===== src/rtl/sprite_scheduler_pkg.sv =====
// Shared sizes, fixed-point format and FSM states for the sprite scheduler.
// Distances are signed Q8.8 (FW bits, QN fraction bits).
package sprite_scheduler_pkg;

    localparam int SPRITE_SLOTS = 8;
    localparam int SPRITE_IDXW  = 3;
    localparam int SPRITE_COLW  = 11;
    localparam int FW           = 16;
    localparam int QN           = 8;

    typedef enum logic [2:0] {
        ST_LOAD,
        ST_SCAN,
        ST_SCAN_LAST,
        ST_EMIT,
        ST_DONE
    } state_t;

endpackage


===== src/rtl/sprite_scheduler_if.sv =====
// Sprite entry stream: valid/ready handshake carrying distance and column.
// The tracer side uses slave; the renderer side uses master.
interface sprite_scheduler_if
    import sprite_scheduler_pkg::*;
#(
    parameter int COLW = SPRITE_COLW
);

    logic                   valid;
    logic                   ready;
    logic signed [FW-1:0]   sdist;
    logic [COLW-1:0]        scol;
    logic [SPRITE_IDXW-1:0] index;
    logic                   last;

    modport master (
        output valid, sdist, scol, index, last,
        input  ready
    );

    modport slave (
        input  valid, sdist, scol,
        output ready
    );

endinterface


===== src/rtl/sprite_scheduler.sv =====
// Loads sprite entries into the buffer, then replays them far-to-near
// by repeated max-distance scans with a one-cycle read pipeline.
module sprite_scheduler
    import sprite_scheduler_pkg::*;
#(
    parameter int SLOTS = SPRITE_SLOTS,
    parameter int COLW  = SPRITE_COLW
) (
    input  logic                   clk,
    input  logic                   reset_n,
    sprite_scheduler_if.slave      s,
    input  logic                   sort_go,
    sprite_scheduler_if.master     m,
    output logic                   busy,
    output logic                   done,
    output logic                   buf_we,
    output logic                   buf_oe,
    output logic [SPRITE_IDXW-1:0] buf_index,
    output logic signed [FW-1:0]   buf_sdist_wr,
    output logic [COLW-1:0]        buf_scol_wr,
    input  logic signed [FW-1:0]   buf_sdist_rd,
    input  logic [COLW-1:0]        buf_scol_rd
);

    state_t state, state_n;

    logic [3:0]             count;
    logic [3:0]             remaining;
    logic [3:0]             rem_n;
    logic [SLOTS-1:0]       used;
    logic [SPRITE_IDXW-1:0] ptr;
    logic                   accept;
    logic                   pos;

    logic                   cand_v;
    logic signed [FW-1:0]   cand_d;
    logic [COLW-1:0]        cand_c;
    logic [SPRITE_IDXW-1:0] cand_i;

    logic                   best_v;
    logic signed [FW-1:0]   best_d;
    logic [COLW-1:0]        best_c;
    logic [SPRITE_IDXW-1:0] best_i;

    logic                   upd;
    logic signed [FW-1:0]   nb_d;
    logic [COLW-1:0]        nb_c;
    logic [SPRITE_IDXW-1:0] nb_i;

    logic                   mv_q;
    logic signed [FW-1:0]   md_q;
    logic [COLW-1:0]        mc_q;
    logic [SPRITE_IDXW-1:0] mi_q;
    logic                   ml_q;

    assign busy    = (state != ST_LOAD);
    assign done    = (state == ST_DONE);
    assign m.valid = mv_q;
    assign m.sdist = md_q;
    assign m.scol  = mc_q;
    assign m.index = mi_q;
    assign m.last  = ml_q;

    // Running-max comparator: strict greater keeps the lower index on ties.
    always_comb begin
        upd  = cand_v && !used[cand_i] && (!best_v || cand_d > best_d);
        nb_d = upd ? cand_d : best_d;
        nb_c = upd ? cand_c : best_c;
        nb_i = upd ? cand_i : best_i;
    end

    // Next-state and buffer/stream control.
    always_comb begin
        state_n      = state;
        s.ready      = 1'b0;
        accept       = 1'b0;
        pos          = 1'b0;
        buf_we       = 1'b0;
        buf_oe       = 1'b0;
        buf_index    = '0;
        buf_sdist_wr = '0;
        buf_scol_wr  = '0;
        rem_n        = remaining;
        unique case (state)
            ST_LOAD: begin
                s.ready   = (count < 4'(SLOTS));
                accept    = s.valid && s.ready;
                pos       = accept && (s.sdist > 0);
                rem_n     = remaining + {3'b0, pos};
                buf_we    = accept;
                buf_index = count[SPRITE_IDXW-1:0];
                if (accept) begin
                    buf_sdist_wr = s.sdist;
                    buf_scol_wr  = s.scol;
                end
                if (sort_go)
                    state_n = (rem_n == 4'd0) ? ST_DONE : ST_SCAN;
            end
            ST_SCAN: begin
                buf_oe    = 1'b1;
                buf_index = ptr;
                if ({1'b0, ptr} == count - 4'd1)
                    state_n = ST_SCAN_LAST;
            end
            ST_SCAN_LAST: state_n = ST_EMIT;
            ST_EMIT: begin
                if (m.ready)
                    state_n = (remaining == 4'd1) ? ST_DONE : ST_SCAN;
            end
            ST_DONE: state_n = ST_LOAD;
            default: state_n = ST_LOAD;
        endcase
    end

    // State register.
    always_ff @(posedge clk or negedge reset_n) begin
        if (!reset_n) state <= ST_LOAD;
        else          state <= state_n;
    end

    // Counters, consumed mask, read pipeline and emitted entry.
    always_ff @(posedge clk or negedge reset_n) begin
        if (!reset_n) begin
            count     <= '0;
            remaining <= '0;
            used      <= '0;
            ptr       <= '0;
            cand_v    <= 1'b0;
            cand_d    <= '0;
            cand_c    <= '0;
            cand_i    <= '0;
            best_v    <= 1'b0;
            best_d    <= '0;
            best_c    <= '0;
            best_i    <= '0;
            mv_q      <= 1'b0;
            md_q      <= '0;
            mc_q      <= '0;
            mi_q      <= '0;
            ml_q      <= 1'b0;
        end else begin
            cand_v <= (state == ST_SCAN);
            cand_d <= buf_sdist_rd;
            cand_c <= buf_scol_rd;
            cand_i <= ptr;
            unique case (state)
                ST_LOAD: begin
                    remaining <= rem_n;
                    if (accept) begin
                        count <= count + 4'd1;
                        if (!pos) used[count[SPRITE_IDXW-1:0]] <= 1'b1;
                    end
                    ptr    <= '0;
                    best_v <= 1'b0;
                end
                ST_SCAN: begin
                    ptr    <= ptr + 1'b1;
                    best_v <= best_v | upd;
                    best_d <= nb_d;
                    best_c <= nb_c;
                    best_i <= nb_i;
                end
                ST_SCAN_LAST: begin
                    mv_q <= 1'b1;
                    md_q <= nb_d;
                    mc_q <= nb_c;
                    mi_q <= nb_i;
                    ml_q <= (remaining == 4'd1);
                end
                ST_EMIT: begin
                    if (m.ready) begin
                        mv_q       <= 1'b0;
                        used[mi_q] <= 1'b1;
                        remaining  <= remaining - 4'd1;
                        ptr        <= '0;
                        best_v     <= 1'b0;
                    end
                end
                ST_DONE: begin
                    count     <= '0;
                    used      <= '0;
                    remaining <= '0;
                end
                default: ;
            endcase
        end
    end

endmodule


===== src/flat_wrapper.sv =====
// flat-port wrapper written by rule: the top's interface ports become plain ports
module sprite_scheduler_flat import sprite_scheduler_pkg::*;
#(
    parameter int SLOTS = SPRITE_SLOTS,
    parameter int COLW  = SPRITE_COLW
)
  (clk, reset_n, sort_go, busy, done, buf_we, buf_oe, buf_index, buf_sdist_wr, buf_scol_wr, buf_sdist_rd, buf_scol_rd, s_valid, s_sdist, s_scol, s_ready, m_valid, m_sdist, m_scol, m_index, m_last, m_ready);
  sprite_scheduler_if #(.COLW(COLW)) s_i ();
  sprite_scheduler_if #(.COLW(COLW)) m_i ();
  input  logic clk;
  input  logic reset_n;
  input  logic sort_go;
  output logic busy;
  output logic done;
  output logic buf_we;
  output logic buf_oe;
  output logic [SPRITE_IDXW-1:0] buf_index;
  output logic signed [FW-1:0] buf_sdist_wr;
  output logic [COLW-1:0] buf_scol_wr;
  input  logic signed [FW-1:0] buf_sdist_rd;
  input  logic [COLW-1:0] buf_scol_rd;
  input wire logic [$bits(s_i.valid)-1:0] s_valid;
  input wire logic [$bits(s_i.sdist)-1:0] s_sdist;
  input wire logic [$bits(s_i.scol)-1:0] s_scol;
  output wire logic [$bits(s_i.ready)-1:0] s_ready;
  output wire logic [$bits(m_i.valid)-1:0] m_valid;
  output wire logic [$bits(m_i.sdist)-1:0] m_sdist;
  output wire logic [$bits(m_i.scol)-1:0] m_scol;
  output wire logic [$bits(m_i.index)-1:0] m_index;
  output wire logic [$bits(m_i.last)-1:0] m_last;
  input wire logic [$bits(m_i.ready)-1:0] m_ready;
  assign s_i.valid = s_valid;
  assign s_i.sdist = s_sdist;
  assign s_i.scol = s_scol;
  assign s_ready = s_i.ready;
  assign m_valid = m_i.valid;
  assign m_sdist = m_i.sdist;
  assign m_scol = m_i.scol;
  assign m_index = m_i.index;
  assign m_last = m_i.last;
  assign m_i.ready = m_ready;
  sprite_scheduler #(.SLOTS(SLOTS), .COLW(COLW)) u_core (.clk(clk), .reset_n(reset_n), .s(s_i), .sort_go(sort_go), .m(m_i), .busy(busy), .done(done), .buf_we(buf_we), .buf_oe(buf_oe), .buf_index(buf_index), .buf_sdist_wr(buf_sdist_wr), .buf_scol_wr(buf_scol_wr), .buf_sdist_rd(buf_sdist_rd), .buf_scol_rd(buf_scol_rd));
endmodule

===== config.mk =====
export PLATFORM = asap7
export DESIGN_NAME = sprite_scheduler_flat
export DESIGN_NICKNAME = d
export VERILOG_FILES = /design/src/rtl/sprite_scheduler_pkg.sv /design/src/rtl/sprite_scheduler_if.sv /design/src/rtl/sprite_scheduler.sv /design/src/flat_wrapper.sv
export SDC_FILE = /design/constraint.sdc
export NUM_CORES = 1
export LEC_CHECK = 0
export ABC_AREA = 1
export BUFFER_PORTS_ARGS = -buffer_cell BUFx2_ASAP7_75t_R
export CAP_MARGIN = 40
export CORE_ASPECT_RATIO = 1.5
export CORE_MARGIN = 2.5
export CORE_UTILIZATION = 58
export CORNER = TC
export CTS_CLUSTER_SIZE = 10
export DETAILED_ROUTE_END_ITERATION = 16
export HOLD_SLACK_MARGIN = 8.0
export PLACE_DENSITY = 0.91
export SETUP_SLACK_MARGIN = 2.0
export SYNTH_ARGS = -nofsm -noshare
export SYNTH_HDL_FRONTEND = slang
export SYNTH_SLANG_ARGS = --single-unit
export TNS_END_PERCENT = 30

===== constraint.sdc =====
# times in ps, capacitances in fF
create_clock -name clk -period 360 [get_ports clk]
set_input_delay 108 -clock clk [delete_from_list [all_inputs] [get_ports clk]]
set_output_delay 108 -clock clk [all_outputs]
set_load 5 [all_outputs]

Yosys cells after proc, flatten, opt, wreduce, memory -nomap -nowiden
Cells that the tools add are included.
{"block": "word_totals", "regBits": 116, "in_bits": 59, "output_inout_bits": 67, "wordCells": 104}
{"block": "classes", "addsub": 5, "n_lt_le_gt_ge": 8, "n_eq_ne": 11, "muxes": 37, "bitwise": 3, "reduce_logical": 22}
{"cell": "$mux 16", "count": 3}
{"cell": "$mux 11", "count": 3}
{"cell": "$mux 8", "count": 3}
{"cell": "$pmux 8 s3", "count": 1}
{"cell": "$mux 3", "count": 7}
{"cell": "$gt 16x1->1 const B", "count": 1}
{"cell": "$gt 16x16->1", "count": 1}
{"cell": "$or 8x8->8", "count": 2}
{"cell": "$lt 3x4->1 const B", "count": 3}
{"cell": "$pmux 3 s4", "count": 1}
{"cell": "$pmux 4 s3", "count": 1}
{"cell": "$pmux 3 s3", "count": 1}
{"cell": "$reduce_bool 3->1", "count": 3}
{"cell": "$mux 1", "count": 8}
{"cell": "$mux 4", "count": 2}
{"cell": "$ne 2x2->1 const B", "count": 4}
{"cell": "$pmux 4 s2", "count": 1}
{"cell": "$reduce_and 2->1", "count": 4}
{"cell": "$sub 4x1->4 const B", "count": 2}
{"cell": "$demux 1 s3", "count": 2}
{"cell": "$eq 3x2->1 const B", "count": 2}
{"cell": "$ge 3x1->1 const B", "count": 2}
{"cell": "$logic_and 1x1->1", "count": 6}
{"cell": "$pmux 3 s2", "count": 1}
{"cell": "other kinds (20)", "count": 22}

Logic depth before layout (Yosys ltp)
Gate-level depths: netlist of the first run.
{"block": "logic_depth", "word_depth": 8, "ltp_mapped": 13, "mapped_depth_nobuf": 11}

Worst setup path after synthesis of the first run
Ideal clock, no wire load.
{"block": "synth_path", "path_kind": "register to output", "start": "register u_core.state[2]", "end": "output port buf_scol_wr[0]", "arrival_ps": 274.6, "t_required_ps": 252.0, "setup_slack_ps": -22.6, "path_stages_with_launch": 7, "n_path_buf": 2, "cell_sequence": "DFFASRHQNx1 -> AND3x1 -> INVx1 -> NOR2x1 -> BUFx2 -> BUFx2 -> AND2x2"}
{"block": "synth_between", "elab_chain_cells": 2}
{"element": "start, declared", "line_no": "sprite_scheduler.sv:25", "rtl": "state_t state, state_n;"}
{"element": "start signal, assigned", "line_no": "sprite_scheduler.sv:118", "rtl": "else state <= state_n;"}
{"element": "$logic_not 3->1", "line_no": "sprite_scheduler.sv:84", "rtl": "unique case (state)"}
{"element": "$mux 11", "line_no": "sprite_scheduler.sv:84"}
{"element": "end, declared", "line_no": "flat_wrapper.sv:19", "rtl": "output logic [COLW-1:0] buf_scol_wr;"}
Every way passes these cells.

Worst setup path in the final report of the first run
{"block": "layout_path", "start": "register u_core.state[2]", "end": "output port buf_scol_wr[8]"}
Same word-level chain as after synthesis.

==> results of run 1 <==
[report_power, final]
group          leakage (nW)  internal, W  total (W)  switching, W
Sequential             21.5     0.000550   0.000661      0.000110
Combinational          72.4     0.000557    0.00140      0.000842
Clock                  6.79     0.000234   0.000404      0.000171
Total                   101      0.00134    0.00246       0.00112
[what timing repair did]
item,4_1_cts,5_1_grt
setup endpoints to repair,34,35
resized for setup,111,12
pin swaps,3,0
cloned,3,0
hold buffers,0,0
setup buffers,7,1
[final timing paths]
| check | from | to | slack [ps] |
|---|---|---|---|
| worst max-delay path | u_core.state[2]$_DFFE_PN0P_ | buf_scol_wr[8] | -32 |
| worst min-delay path | buf_scol_rd[0] | u_core.cand_c[0]$_DFF_PN0_ | 25 |
| worst max register to register | u_core.state[2]$_DFFE_PN0P_ | u_core.used[4]$_DFFE_PN0P_ | 17 |
| worst min register to register | u_core.used[7]$_DFFE_PN0P_ | u_core.used[7]$_DFFE_PN0P_ | 58 |
| max in group asynchronous | reset_n | u_core.best_d[3]$_DFFE_PN0P_ | 239 |
| min in group asynchronous | reset_n | u_core.m.sdist[11]$_DFFE_PN0P_ | 33 |
[metrics by stage]
| step | util, % | hold slack, ps | cells | area (um^2) |
|---|---|---|---|---|
| 3_3_place_gp | 69.7 | 57.4 | 1099 | 120 |
| 2_1_floorplan | - | 55.6 | 871 | 109 |
| 3_5_place_dp | 69.7 | 58.8 | 1099 | 120 |
| 6_report | 75.0 | 25.2 | 1142 | 130 |
| 4_1_cts | 74.6 | 23.2 | 1141 | 129 |
| 5_1_grt | 75.0 | 18.9 | 1142 | 130 |
[worst max-delay path: cells and delay by family, from the launching register on]
family / cells / cell delay [ps]
buffers and inverters: 3 / 55
DFF: 1 / 66
and+or+nand+nor: 3 / 76
[cell families after synthesis]
group           after synthesis  synth area share, %
flops                       116                 42.4
other cells                   1               0.0422
compound gates              168                 18.6
xor+xnor                     36                 5.57
simple gates                308                 26.3
buf+inv                     127                 7.12
[cell usage in the layout (no fill, tap or decap), types with 15 or more instances in the layout]
| cell | n |
|---|---|
| TIEHIx1 | 116 |
| BUFx2 | 91 |
| AOI21x1 | 78 |
| AND3x1 | 15 |
| DFFASRHQNx1 | 116 |
| OAI21x1 | 41 |
| NOR2x1 | 103 |
| BUFx3 | 28 |
| AND2x2 | 48 |
| BUFx6f | 41 |
| NAND2x1 | 117 |
| AO21x1 | 18 |
| BUFx10 | 17 |
| XOR2x2 | 23 |
| INVx1 | 86 |
[registers in the layout, summed over array words and instances (netlist names), 3 cells and up]
signal / flops
u_core.used: 8
u_core.state: 3
u_core.remaining: 4
u_core.m.sdist: 16
u_core.cand_i: 3
u_core.m.scol: 11
u_core.cand_c: 11
u_core.cand_d: 16
u_core.best_c: 11
u_core.best_i: 3
u_core.best_d: 16
u_core.m.index: 3
u_core.ptr: 3
u_core.count: 4
[per-layer routing]
| metal | GRT usage (%) | vias to the layer above |
|---|---|---|
| M1 | - | 2778 |
| M2 | 13.6 | 3959 |
| M3 | 18.0 | 480 |
| M4 | 5.59 | 77 |
| M5 | 3.09 | 0 |
| M6 | 0 | 0 |
| M7 | 0 | - |
[final cells by class]
class	count	share of cell area, %
Inverter	88	3.04
Sequential cell	116	33.9
Clock inverter	11	0.719
Tie cell	116	3.91
Multi-Input combinational cell	512	40.9
Clock buffer	21	3.00
Timing Repair Buffer	160	11.9
Tap cell	118	2.65
==> metrics.md, run 1 <==
| Metric | Value |
|---|---|
| Ys async rst share | `100%` |
| Rows | `59` |
| Power Density | `19000 nW/um^2` |
| Die Wd | `15.9 um` |
| Worst r2r path cells | `10` |
| Nets@finish | `1070` |
| Total number of yosys warnings | `1` |
| Worst-path maximum fanout | `8` |
| Max IR drop VDD | `8.79 mV` |
| Critical path required time | `252 ps` |
| Clock Path Buffers | `2` |
| Final setup viols | `34` |
| Pre-CTS setup slack | `7.76 ps` |
| Largest net degree at the start of global routing | `39` |
| Pre-antenna DRT Iters | `4` |
| Crit Path Class | `reg2out` |
| Area of the multi-input gates | `53.0 um^2` |
| Top-area cell type share of the netlist area | `42.4%` |
| Vias per cell | `6.39` |
| Inserted Clock Buffers | `17` |
| Area of the core | `173 um^2` |
| Routed len/inst | `between 2 and 2.5 um` |
| Area of the die | `340 um^2` |
| Slew HR | `between 50 and 60%` |
| Detailed-route DRC error count | `0` |
| Max Cap Violations | `0` |
| Commonest cells in the netlist | `NAND2x1, DFFASRHQNx1, NOR2x1, INVx1, AOI21x1` |
| CP cell instances | `AND3x4 -> INVx4 -> NOR2x2 -> BUFx6f -> AND2x2 -> BUFx6f` |
| CTS tree | `done` |
| Main area contributors after synthesis | `DFFASRHQNx1, NAND2x1, AOI21x1` |
| Initial Util | `59.9%` |
| Clk Latency, worst-skew pair | `84 ps` |
| Tot Pwr | `about 0.0025 W` |
| Synth area leader | `DFFASRHQNx1` |
| Min-Delay Path Class | `in2reg` |
| Drt total wl | `2.30 mm` |
| Failing checks | `setup timing` |
| Final WS setup | `-32.2 ps` |
| Clock period minus worst slack | `around 400 ps` |
| Most common cell in the netlist | `NAND2x1` |
| Area growth from synthesis to layout | `25.1%` |
| Hold depth | `1` |
| Diode count | `0` |
| #FFs+latches synth | `116` |
| Count of cell types in the netlist | `30` |
| Fin. max-slew vios | `0` |
| Gr ovfl total | `0` |
| Status | `finished with violations` |
| Critical path's largest stage delay | `66 ps` |
| Max Used Layer | `M5` |
| Filler Cells Inserted | `770` |
| M3 WL | `roughly 1.2 mm` |
| Critical path data arrival time | `284 ps` |
| Synth Instances | `756` |
| Crit end category | `output pin` |
| Share of cells above drive strength 1 | `29.7%` |
| CTS Sinks | `116` |
| Main synth FF type | `DFFASRHQNx1` |
| IO Count | `126` |
| Avg Inst Size Synth | `0.137 um^2` |
| Routed vias | `7294` |
| H-tree depth | `4` |
| Hold Fails Final Rpt | `0` |
| Setup_tns | `-912 ps` |
| Root buf cell | `BUFx4` |
| DR WL M4 | `349 um` |
| Clock skew | `5.94 ps` |
| RSZ-0062 raised after global routing | `true` |
| Port Buffer Count | `125` |
| Vias in the first global route | `slightly above 7000` |
| Antenna-violating nets left | `0` |
| FMAX | `between 2000 and 3000 MHz` |
| Reg clk slew, reported paths | `15 ps` |
| Worst path most repeated cell | `BUFx6f` |
| Total track usage | `around 8.3%` |
| Tightest Pin Transition | `between 100 and 150 ps` |
| Die Y | `21.4 um` |
| First-pass GRT wire length | `between 3 and 4 mm` |
| Static leakage | `just over 100 nW` |
| DRT iter0 DRCs | `140` |
| Crit share post-route | `109%` |
| Detailed placement HPWL | `1.70 mm` |
| Register area | `44.0 um^2` |
| Crit path launch type | `flop` |
| CP max-delay cell | `DFFASRHQNx1` |
| Final GP Congestion | `0.551` |
| Wire length on M2 | `621 um` |
| Post-Syn Area | `104 um^2` |
| Share of the yosys chip area belonging to registers | `a little over two fifths` |
No activity file was read; power rests on OpenSTA's default activity.
==> inputs of run 2 (changes only) <==
==> constraint.sdc (replaced) <==
# times in ps, capacitances in fF
create_clock -name clk -period 360 [get_ports clk]
set_input_delay 108 -clock clk [delete_from_list [all_inputs] [get_ports clk]]
set_output_delay 108 -clock clk [all_outputs]
set_load 1 [all_outputs]
==> run 2 against run 1 <==
The flow still finishes with violations (setup timing). Fmax is 0.47% higher. Critical path type unchanged. Global-route usage is 0.20 points lower. Critical endpoint is now buf_scol_wr[4]. Die area stayed put. Critical path depth stayed put. Core utilization is 0.43 points lower.
==> metrics.md, run 2 (synthesized netlist as in run 1, its figures left out) <==
| Metric | Value |
|---|---|
| Worst Path Buf+Inv | `3 (unchanged)` |
| Crit Path Class | `reg2out` |
| Drt total wl | `2.27 mm (-1.7%)` |
| Area growth from synthesis to layout | `24.4%` |
| Static leakage | `97.6 nW (-3.1%)` |
| Share of cells above drive strength 1 | `30.1% (+0.39 points)` |
| Commonest non-fill, non-tap cell in the layout | `NAND2x1` |
| CTS tree | `done` |
| Pre-antenna DRT Iters | `4 (unchanged)` |
| Max IR drop VDD | `8.71 mV (-0.96%)` |
| Clk pwr share | `17.6% (+1.2 points)` |
| Sw Share | `44.0% (-1.6 points)` |
| P_sw | `0.00103 W (-8.0%)` |
| Critical path required time | `252 ps (about the same)` |
| Min-Delay Path Class | `in2async` |
| Clk Latency, worst-skew pair | `83 ps (about the same)` |
| M3 WL | `1.21 mm (-0.33%)` |
| Clock skew | `5.84 ps (-0.106 ps)` |
| Internal power | `0.00132 W (-1.9%)` |
| Final setup viols | `33 (-2.9%)` |
| Crit path launch type | `flop` |
| FMAX | `2560 MHz (+0.47%)` |
| Power Density | `18200 nW/um^2 (-4.1%)` |
| Critical path's largest stage delay | `66 ps (about the same)` |
| Diode count | `0 (unchanged)` |
| Hold Fails Final Rpt | `0 (unchanged)` |
| Placed inst area | `121 um^2 (about the same)` |
| Port Buffer Count | `125 (unchanged)` |
| IO Count | `126 (unchanged)` |
| Nets@finish | `1071 (+0.093%)` |
| H-tree depth | `4 (unchanged)` |
| Initial Util | `59.9% (unchanged)` |
| Max Cap Violations | `0 (unchanged)` |
| Reg-to-Reg Start | `u_core.state[1]$_DFFE_PN0P_` |
| First-pass GRT wire length | `3.55 mm (-1.4%)` |
| Finished Cell Area | `129 um^2 (-0.57%)` |
| Rows | `59 (unchanged)` |
| Inserted Clock Buffers | `17 (unchanged)` |
| CP max-delay cell | `DFFASRHQNx1` |
| DRT iter0 DRCs | `170 (+21%)` |
| DR WL M4 | `355 um (+1.7%)` |
| Worst-path maximum fanout | `8 (unchanged)` |
| Vias per cell | `6.41 (+0.30%)` |
| Reg2Reg Setup Slack | `9 ps (-8 ps)` |
| Wire length on M2 | `613 um (-1.3%)` |
| Logic gate share of total power | `54.3% (-2.5 points)` |
| Final GP Congestion | `0.548 (-0.49%)` |
| Die Wd | `15.9 um (unchanged)` |
| Tightest Pin Transition | `198 ps (+63.3 ps)` |
| Detailed placement HPWL | `1.69 mm (-0.76%)` |
| Gr ovfl total | `0 (unchanged)` |
| Routed len/inst | `1.98 um (-1.7%)` |
| Reg clk slew, reported paths | `15 ps (about the same)` |
| Most frequent cells in the layout | `NAND2x1, DFFASRHQNx1, TIEHIx1` |
| CTS Sinks | `116 (unchanged)` |
| Area of the die | `340 um^2 (unchanged)` |
| Clock period minus worst slack | `390 ps (-1.83 ps)` |
| FF-to-FF End | `u_core.used[2]$_DFFE_PN0P_` |
| Status | `finished with violations` |
| Fin. max-slew vios | `0 (unchanged)` |
| Clock Path Buffers | `2 (unchanged)` |
| Crit path from | `u_core.state[1]$_DFFE_PN0P_` |
| Die Y | `21.4 um (unchanged)` |
| Slew HR | `38.1% (-20 points)` |
| Critical path data arrival time | `282 ps (-2 ps)` |
| Final Hold Slack | `17.3 ps (-7.92 ps)` |
| Crit share post-route | `108% (-0.51 points)` |
| RSZ-0062 raised after global routing | `true` |
| Routed vias | `7316 (+0.30%)` |
| CP delay by family, top | `simple AND/OR/NAND/NOR gates` |
| # hold bufs at CTS | `0 (unchanged)` |
| Failing checks | `setup timing` |
| CP cell instances | `AND3x4 -> INVx4 -> NOR2x2 -> BUFx6f -> AND2x2 -> BUFx3` |
| Total track usage | `8.07% (-0.20 points)` |
| Final WS setup | `-30.4 ps (+1.83 ps)` |
| Antenna-violating nets left | `0 (unchanged)` |
| Vias in the first global route | `7043 (-3.1%)` |
| Detailed-route DRC error count | `0 (unchanged)` |
| Worst r2r path cells | `10 (unchanged)` |
| Root buf cell | `BUFx4` |
| Largest net degree at the start of global routing | `109 (+180%)` |
| Register share of total power | `28.1% (+1.3 points)` |
| Crit end category | `output pin` |
| Area of the core | `173 um^2 (unchanged)` |
## run 2: changes by cell type in the layout (fill, tap and decap cells not counted), moves of 4 or more
cell and change:
BUFx3 +23, AND2x4 +4, AND2x2 -4, BUFx6f -22
## run 2: cell type report
cell class                 count  area [um^2]
clock buffer                  19         3.72
timing repair buffer         161         14.0
tie                          116         5.07
sequential                   116         44.0
tap                          118         3.44
inverter                      88         3.98
fill                         756         43.9
multi-input combinational    512         53.4
clock inverter                12         1.41
## run 2: how the worst max path moves through the flow
stage                     end  slack [ps]  cells after the start
2_1_floorplan  buf_scol_wr[0]           6                      6
3_3_place_gp   buf_scol_wr[5]          18                      6
3_5_place_dp   buf_scol_wr[9]          16                      6
4_1_cts        buf_scol_wr[9]         -27                      6
5_1_grt        buf_scol_wr[4]         -39                      6
6_report       buf_scol_wr[4]         -30                      6
## run 2: through the flow
step / setup WS (ps) / power [W] / util, % / std cells / setup TNS, ps
6_report: -30.4 / 0.00235 / 74.6 / 1142 / -812
5_1_grt: -39.1 / 0.00243 / 74.6 / 1142 / -1098
4_1_cts: -26.9 / 0.00234 / 73.8 / 1141 / -717
3_5_place_dp: 16.4 / 0.00189 / 69.7 / 1103 / 0
3_3_place_gp: 18.5 / 0.00187 / 69.7 / 1103 / 0
2_1_floorplan: 5.64 / 0.00170 / - / 871 / 0
## run 2: worst register-to-register path: cells and delay by family (launching register included)
family | cells | stage delay, ps
compound gates | 2 | 74
simple gates | 4 | 104
buf+inv | 4 | 89
flops | 1 | 66
## run 2: what timing repair did
item,4_1_cts,5_1_grt
resized for setup,54,26
pin swaps,6,5
setup buffers,4,1
cloned,3,0
setup endpoints to repair,34,40
## run 2: per-layer routing
metal / track usage, % / share of wire [%]
M2: 13.9 / 27
M3: 17.5 / 54
M4: 5.53 / 16
M5: 2.45 / 3.7
M6: 0 / 0
M7: 0 / 0
## run 2: power groups by stage
stage,clock (W),sequential (W),combinational [W]
final,0.000414,0.000661,0.00127
after global routing,0.000429,0.000669,0.00134
after CTS,0.000416,0.000660,0.00127
after detailed placement,0,0.000666,0.00122
after global placement,0,0.000664,0.00121
after floorplan,0,0.000641,0.00105
==> inputs of run 3 (changes only) <==
--- a/config.mk
+++ b/config.mk
@@ -5,17 +5,15 @@
 export SDC_FILE = /design/constraint.sdc
 export NUM_CORES = 1
 export LEC_CHECK = 0
-export ABC_AREA = 1
 export BUFFER_PORTS_ARGS = -buffer_cell BUFx2_ASAP7_75t_R
 export CAP_MARGIN = 40
-export CORE_ASPECT_RATIO = 1.5
 export CORE_MARGIN = 2.5
-export CORE_UTILIZATION = 58
+export CORE_UTILIZATION = 57
 export CORNER = TC
 export CTS_CLUSTER_SIZE = 10
 export DETAILED_ROUTE_END_ITERATION = 16
 export HOLD_SLACK_MARGIN = 8.0
-export PLACE_DENSITY = 0.91
+export PLACE_DENSITY = 0.82
 export SETUP_SLACK_MARGIN = 2.0
 export SYNTH_ARGS = -nofsm -noshare
 export SYNTH_HDL_FRONTEND = slang
==> run 3 against run 2 <==
The flow still finishes with violations (setup timing). Synthesized area is 15% lower. Combinational power fell by 17%. Via count is 8.0% lower. Non-clock buffer count up 22. Sequential power increased by 12%. Largest power group unchanged.
==> metrics.md, run 3 <==
| Metric | Value |
|---|---|
| Status | `finished with violations` |
| Setup_tns | `-1377 ps (-565 ps)` |
| Hold Fails Final Rpt | `0 (unchanged)` |
| Largest net degree at the start of global routing | `117 (+7.3%)` |
| Crit Path Class | `reg2out` |
| Detailed-route DRC error count | `0 (unchanged)` |
| IO Count | `126 (unchanged)` |
| Crit share post-route | `110% (+1.3 points)` |
| Count of cell types in the netlist | `31 (+3.3%)` |
| Share of cells above drive strength 1 | `35.9% (+5.8 points)` |
| Synth Instances | `573 (-24%)` |
| CTS Sinks | `116 (unchanged)` |
| Worst Path Buf+Inv | `2 (-1)` |
| RSZ-0062 raised after global routing | `true` |
| Worst path depth | `5 (-1)` |
| #FFs+latches synth | `116 (unchanged)` |
| Wire length on M2 | `620 um (+1.1%)` |
| Post-Syn Area | `87.7 um^2 (-15%)` |
| Filler Cells Inserted | `627 (-17%)` |
| CTS tree | `done` |
| Critical path's largest stage delay | `69 ps (+3 ps)` |
| Crit path from | `u_core.state[1]$_DFFE_PN0P_` |
| Routed len/inst | `2.21 um (+11%)` |
| Reg clk slew, reported paths | `15 ps (about the same)` |
| Initial Util | `58.6% (-1.3 points)` |
| CP max-delay cell | `DFFASRHQNx1` |
| CP cell instances | `AND3x2 -> AND3x4 -> BUFx6f -> AND2x2 -> BUFx3` |
| Clk Latency, worst-skew pair | `87 ps (+4 ps)` |
| Ys async rst share | `100% (unchanged)` |
| Synth area leader | `DFFASRHQNx1` |
| Die Y | `17.4 um (-19%)` |
| FF-to-FF End | `u_core.best_d[12]$_DFFE_PN0P_` |
| Main area contributors after synthesis | `DFFASRHQNx1, AOI221x1, AND3x1` |
| Fin. max-slew vios | `0 (unchanged)` |
| Area of the core | `150 um^2 (-13%)` |
| Final setup viols | `91 (+180%)` |
| Main synth FF type | `DFFASRHQNx1` |
| Area of the die | `303 um^2 (-11%)` |
| Die Wd | `17.4 um (+9.4%)` |
| CP delay by family, top | `simple AND/OR/NAND/NOR gates` |
| Util after Layout | `77.4% (+2.8 points)` |
| Top-area cell type share of the netlist area | `50.1% (+7.7 points)` |
| FMAX | `2530 MHz (-1.1%)` |
| Routed vias | `6734 (-8.0%)` |
| Area growth from synthesis to layout | `32.1%` |
| Tightest Pin Transition | `153 ps (-45.2 ps)` |
| Max Cap Violations | `0 (unchanged)` |
| Clock Path Buffers | `2 (unchanged)` |
| Nets@finish | `912 (-15%)` |
| Final Hold Slack | `21.7 ps (+4.39 ps)` |
| Diode count | `0 (unchanged)` |
| Critical path required time | `252 ps (about the same)` |
| M3 WL | `1.04 mm (-14%)` |
| Share of the yosys chip area belonging to registers | `50.1% (+7.7 points)` |
| Register area | `44.0 um^2 (unchanged)` |
| Max IR drop VDD | `4.78 mV (-45%)` |
| Vias in the first global route | `6178 (-12%)` |
| DRT iter0 DRCs | `163 (-4.1%)` |
| Rows | `45 (-24%)` |
| Gr ovfl total | `0 (unchanged)` |
| Reg2Reg Setup Slack | `-17 ps (-26 ps)` |
| Tot Pwr | `0.00221 W (-6.0%)` |
| Commonest cells in the netlist | `DFFASRHQNx1, INVx1, AND3x1, AND2x2, AOI21x1` |
| Port Buffer Count | `125 (unchanged)` |
| Crit path launch type | `flop` |
| Slew HR | `52.3% (+14 points)` |
| Hold depth | `1` |
| Static leakage | `89.0 nW (-8.8%)` |
| DR WL M4 | `377 um (+6.2%)` |
| Clock period minus worst slack | `395 ps (+4.52 ps)` |
| Inserted Clock Buffers | `17 (unchanged)` |
| Detailed placement HPWL | `1.51 mm (-11%)` |
| Avg Inst Size Synth | `0.153 um^2 (+12%)` |
| Most frequent cells in the layout | `DFFASRHQNx1, TIEHIx1, BUFx2` |
| Failing checks | `setup timing` |
| Vias per cell | `7.07 (+10%)` |
| Worst-path maximum fanout | `8 (unchanged)` |
| Final GP Congestion | `0.561 (+2.4%)` |
| Reg-to-Reg Start | `u_core.cand_d[14]$_DFF_PN0_` |
| Final WS setup | `-34.9 ps (-4.52 ps)` |
| Max Used Layer | `M5` |
| Critical path data arrival time | `287 ps (+5 ps)` |
| Most common cell in the netlist | `DFFASRHQNx1` |
| Antenna-violating nets left | `0 (unchanged)` |
| Pre-antenna DRT Iters | `4 (unchanged)` |
| Total number of yosys warnings | `1 (unchanged)` |
| Crit end category | `output pin` |
| Worst Setup EP | `buf_scol_wr[1]` |
| Root buf cell | `BUFx4` |
| Clock skew | `9.65 ps (+3.81 ps)` |
| Total track usage | `8.16% (+0.085 points)` |
| Drt total wl | `2.11 mm (-7.0%)` |
| Power Density | `19100 nW/um^2 (+4.7%)` |
| First-pass GRT wire length | `3.20 mm (-9.9%)` |
| Min-Delay Path Class | `in2reg` |
| Worst r2r path cells | `9 (-1)` |
| H-tree depth | `4 (unchanged)` |
| Area of the multi-input gates | `38.4 um^2 (-28%)` |
[run 3: cell types whose count changed in the layout (fill, tap and decap cells not counted), sizes merged, moves of 26 or more]
cell | previous run | this run
AOI221 | 2 | 31
BUF | 180 | 206
NOR2 | 104 | 7
AOI21 | 78 | 35
NAND2 | 118 | 20
AND3 | 17 | 68
OAI21 | 41 | 5
[run 3: cell families after synthesis]
family,count (synthesis),synth area share [%]
buf+inv,118,7.18
compound gates,153,22.5
xor+xnor,14,2.56
simple gates,169,17.2
flops,116,50.1
fa+ha+maj,2,0.299
other cells,1,0.0499
[run 3: repair_timing]
item	4_1_cts	5_1_grt
gates cloned	4	0
resized for setup	57	34
hold buffers	0	0
pin swaps	8	40
setup buffers	4	9
setup endpoints to repair	92	95
[run 3: routing by layer]
layer,vias to the layer above,GRT usage (%)
M1,2430,-
M2,3636,16.2
M3,588,15.8
M4,80,5.82
M5,0,2.25
M6,0,0
M7,-,0
[run 3: power by group]
group          internal (W)  switching [W]  leakage, nW
registers          0.000589       0.000149         21.2
clock network      0.000263       0.000159         7.26
logic              0.000535       0.000512         60.6
total               0.00139       0.000820         89.0
[run 3: worst min-delay path by stage]
stage | startpoint | to | slack, ps
after floorplan | u_core.used[2]$_DFFE_PN0P_ | u_core.used[2]$_DFFE_PN0P_ | 56
after global placement | u_core.used[2]$_DFFE_PN0P_ | u_core.used[2]$_DFFE_PN0P_ | 59
after detailed placement | u_core.used[2]$_DFFE_PN0P_ | u_core.used[2]$_DFFE_PN0P_ | 59
after CTS | buf_scol_rd[0] | u_core.cand_c[0]$_DFF_PN0_ | 25
after global routing | buf_sdist_rd[7] | u_core.cand_d[7]$_DFF_PN0_ | 18
final | buf_sdist_rd[7] | u_core.cand_d[7]$_DFF_PN0_ | 22
[run 3: cell type report]
class / instances / share of cell area [%]
repair buffers: 183 / 14.8
inverters: 81 / 3.11
tie cells: 116 / 4.38
multi-input cells: 338 / 33.2
flip-flops and latches: 116 / 38.0
clock inverters: 6 / 0.441
well taps: 90 / 2.27
clock buffers: 23 / 3.89
[run 3: stage by stage]
stage	cells	area [um^2]	setup WS [ps]
6_report	953	116	-34.9
5_1_grt	953	116	-43.6
4_1_cts	944	113	-33.3
3_5_place_dp	907	106	-16.6
3_3_place_gp	907	106	-13.4
2_1_floorplan	688	93.0	-12.6
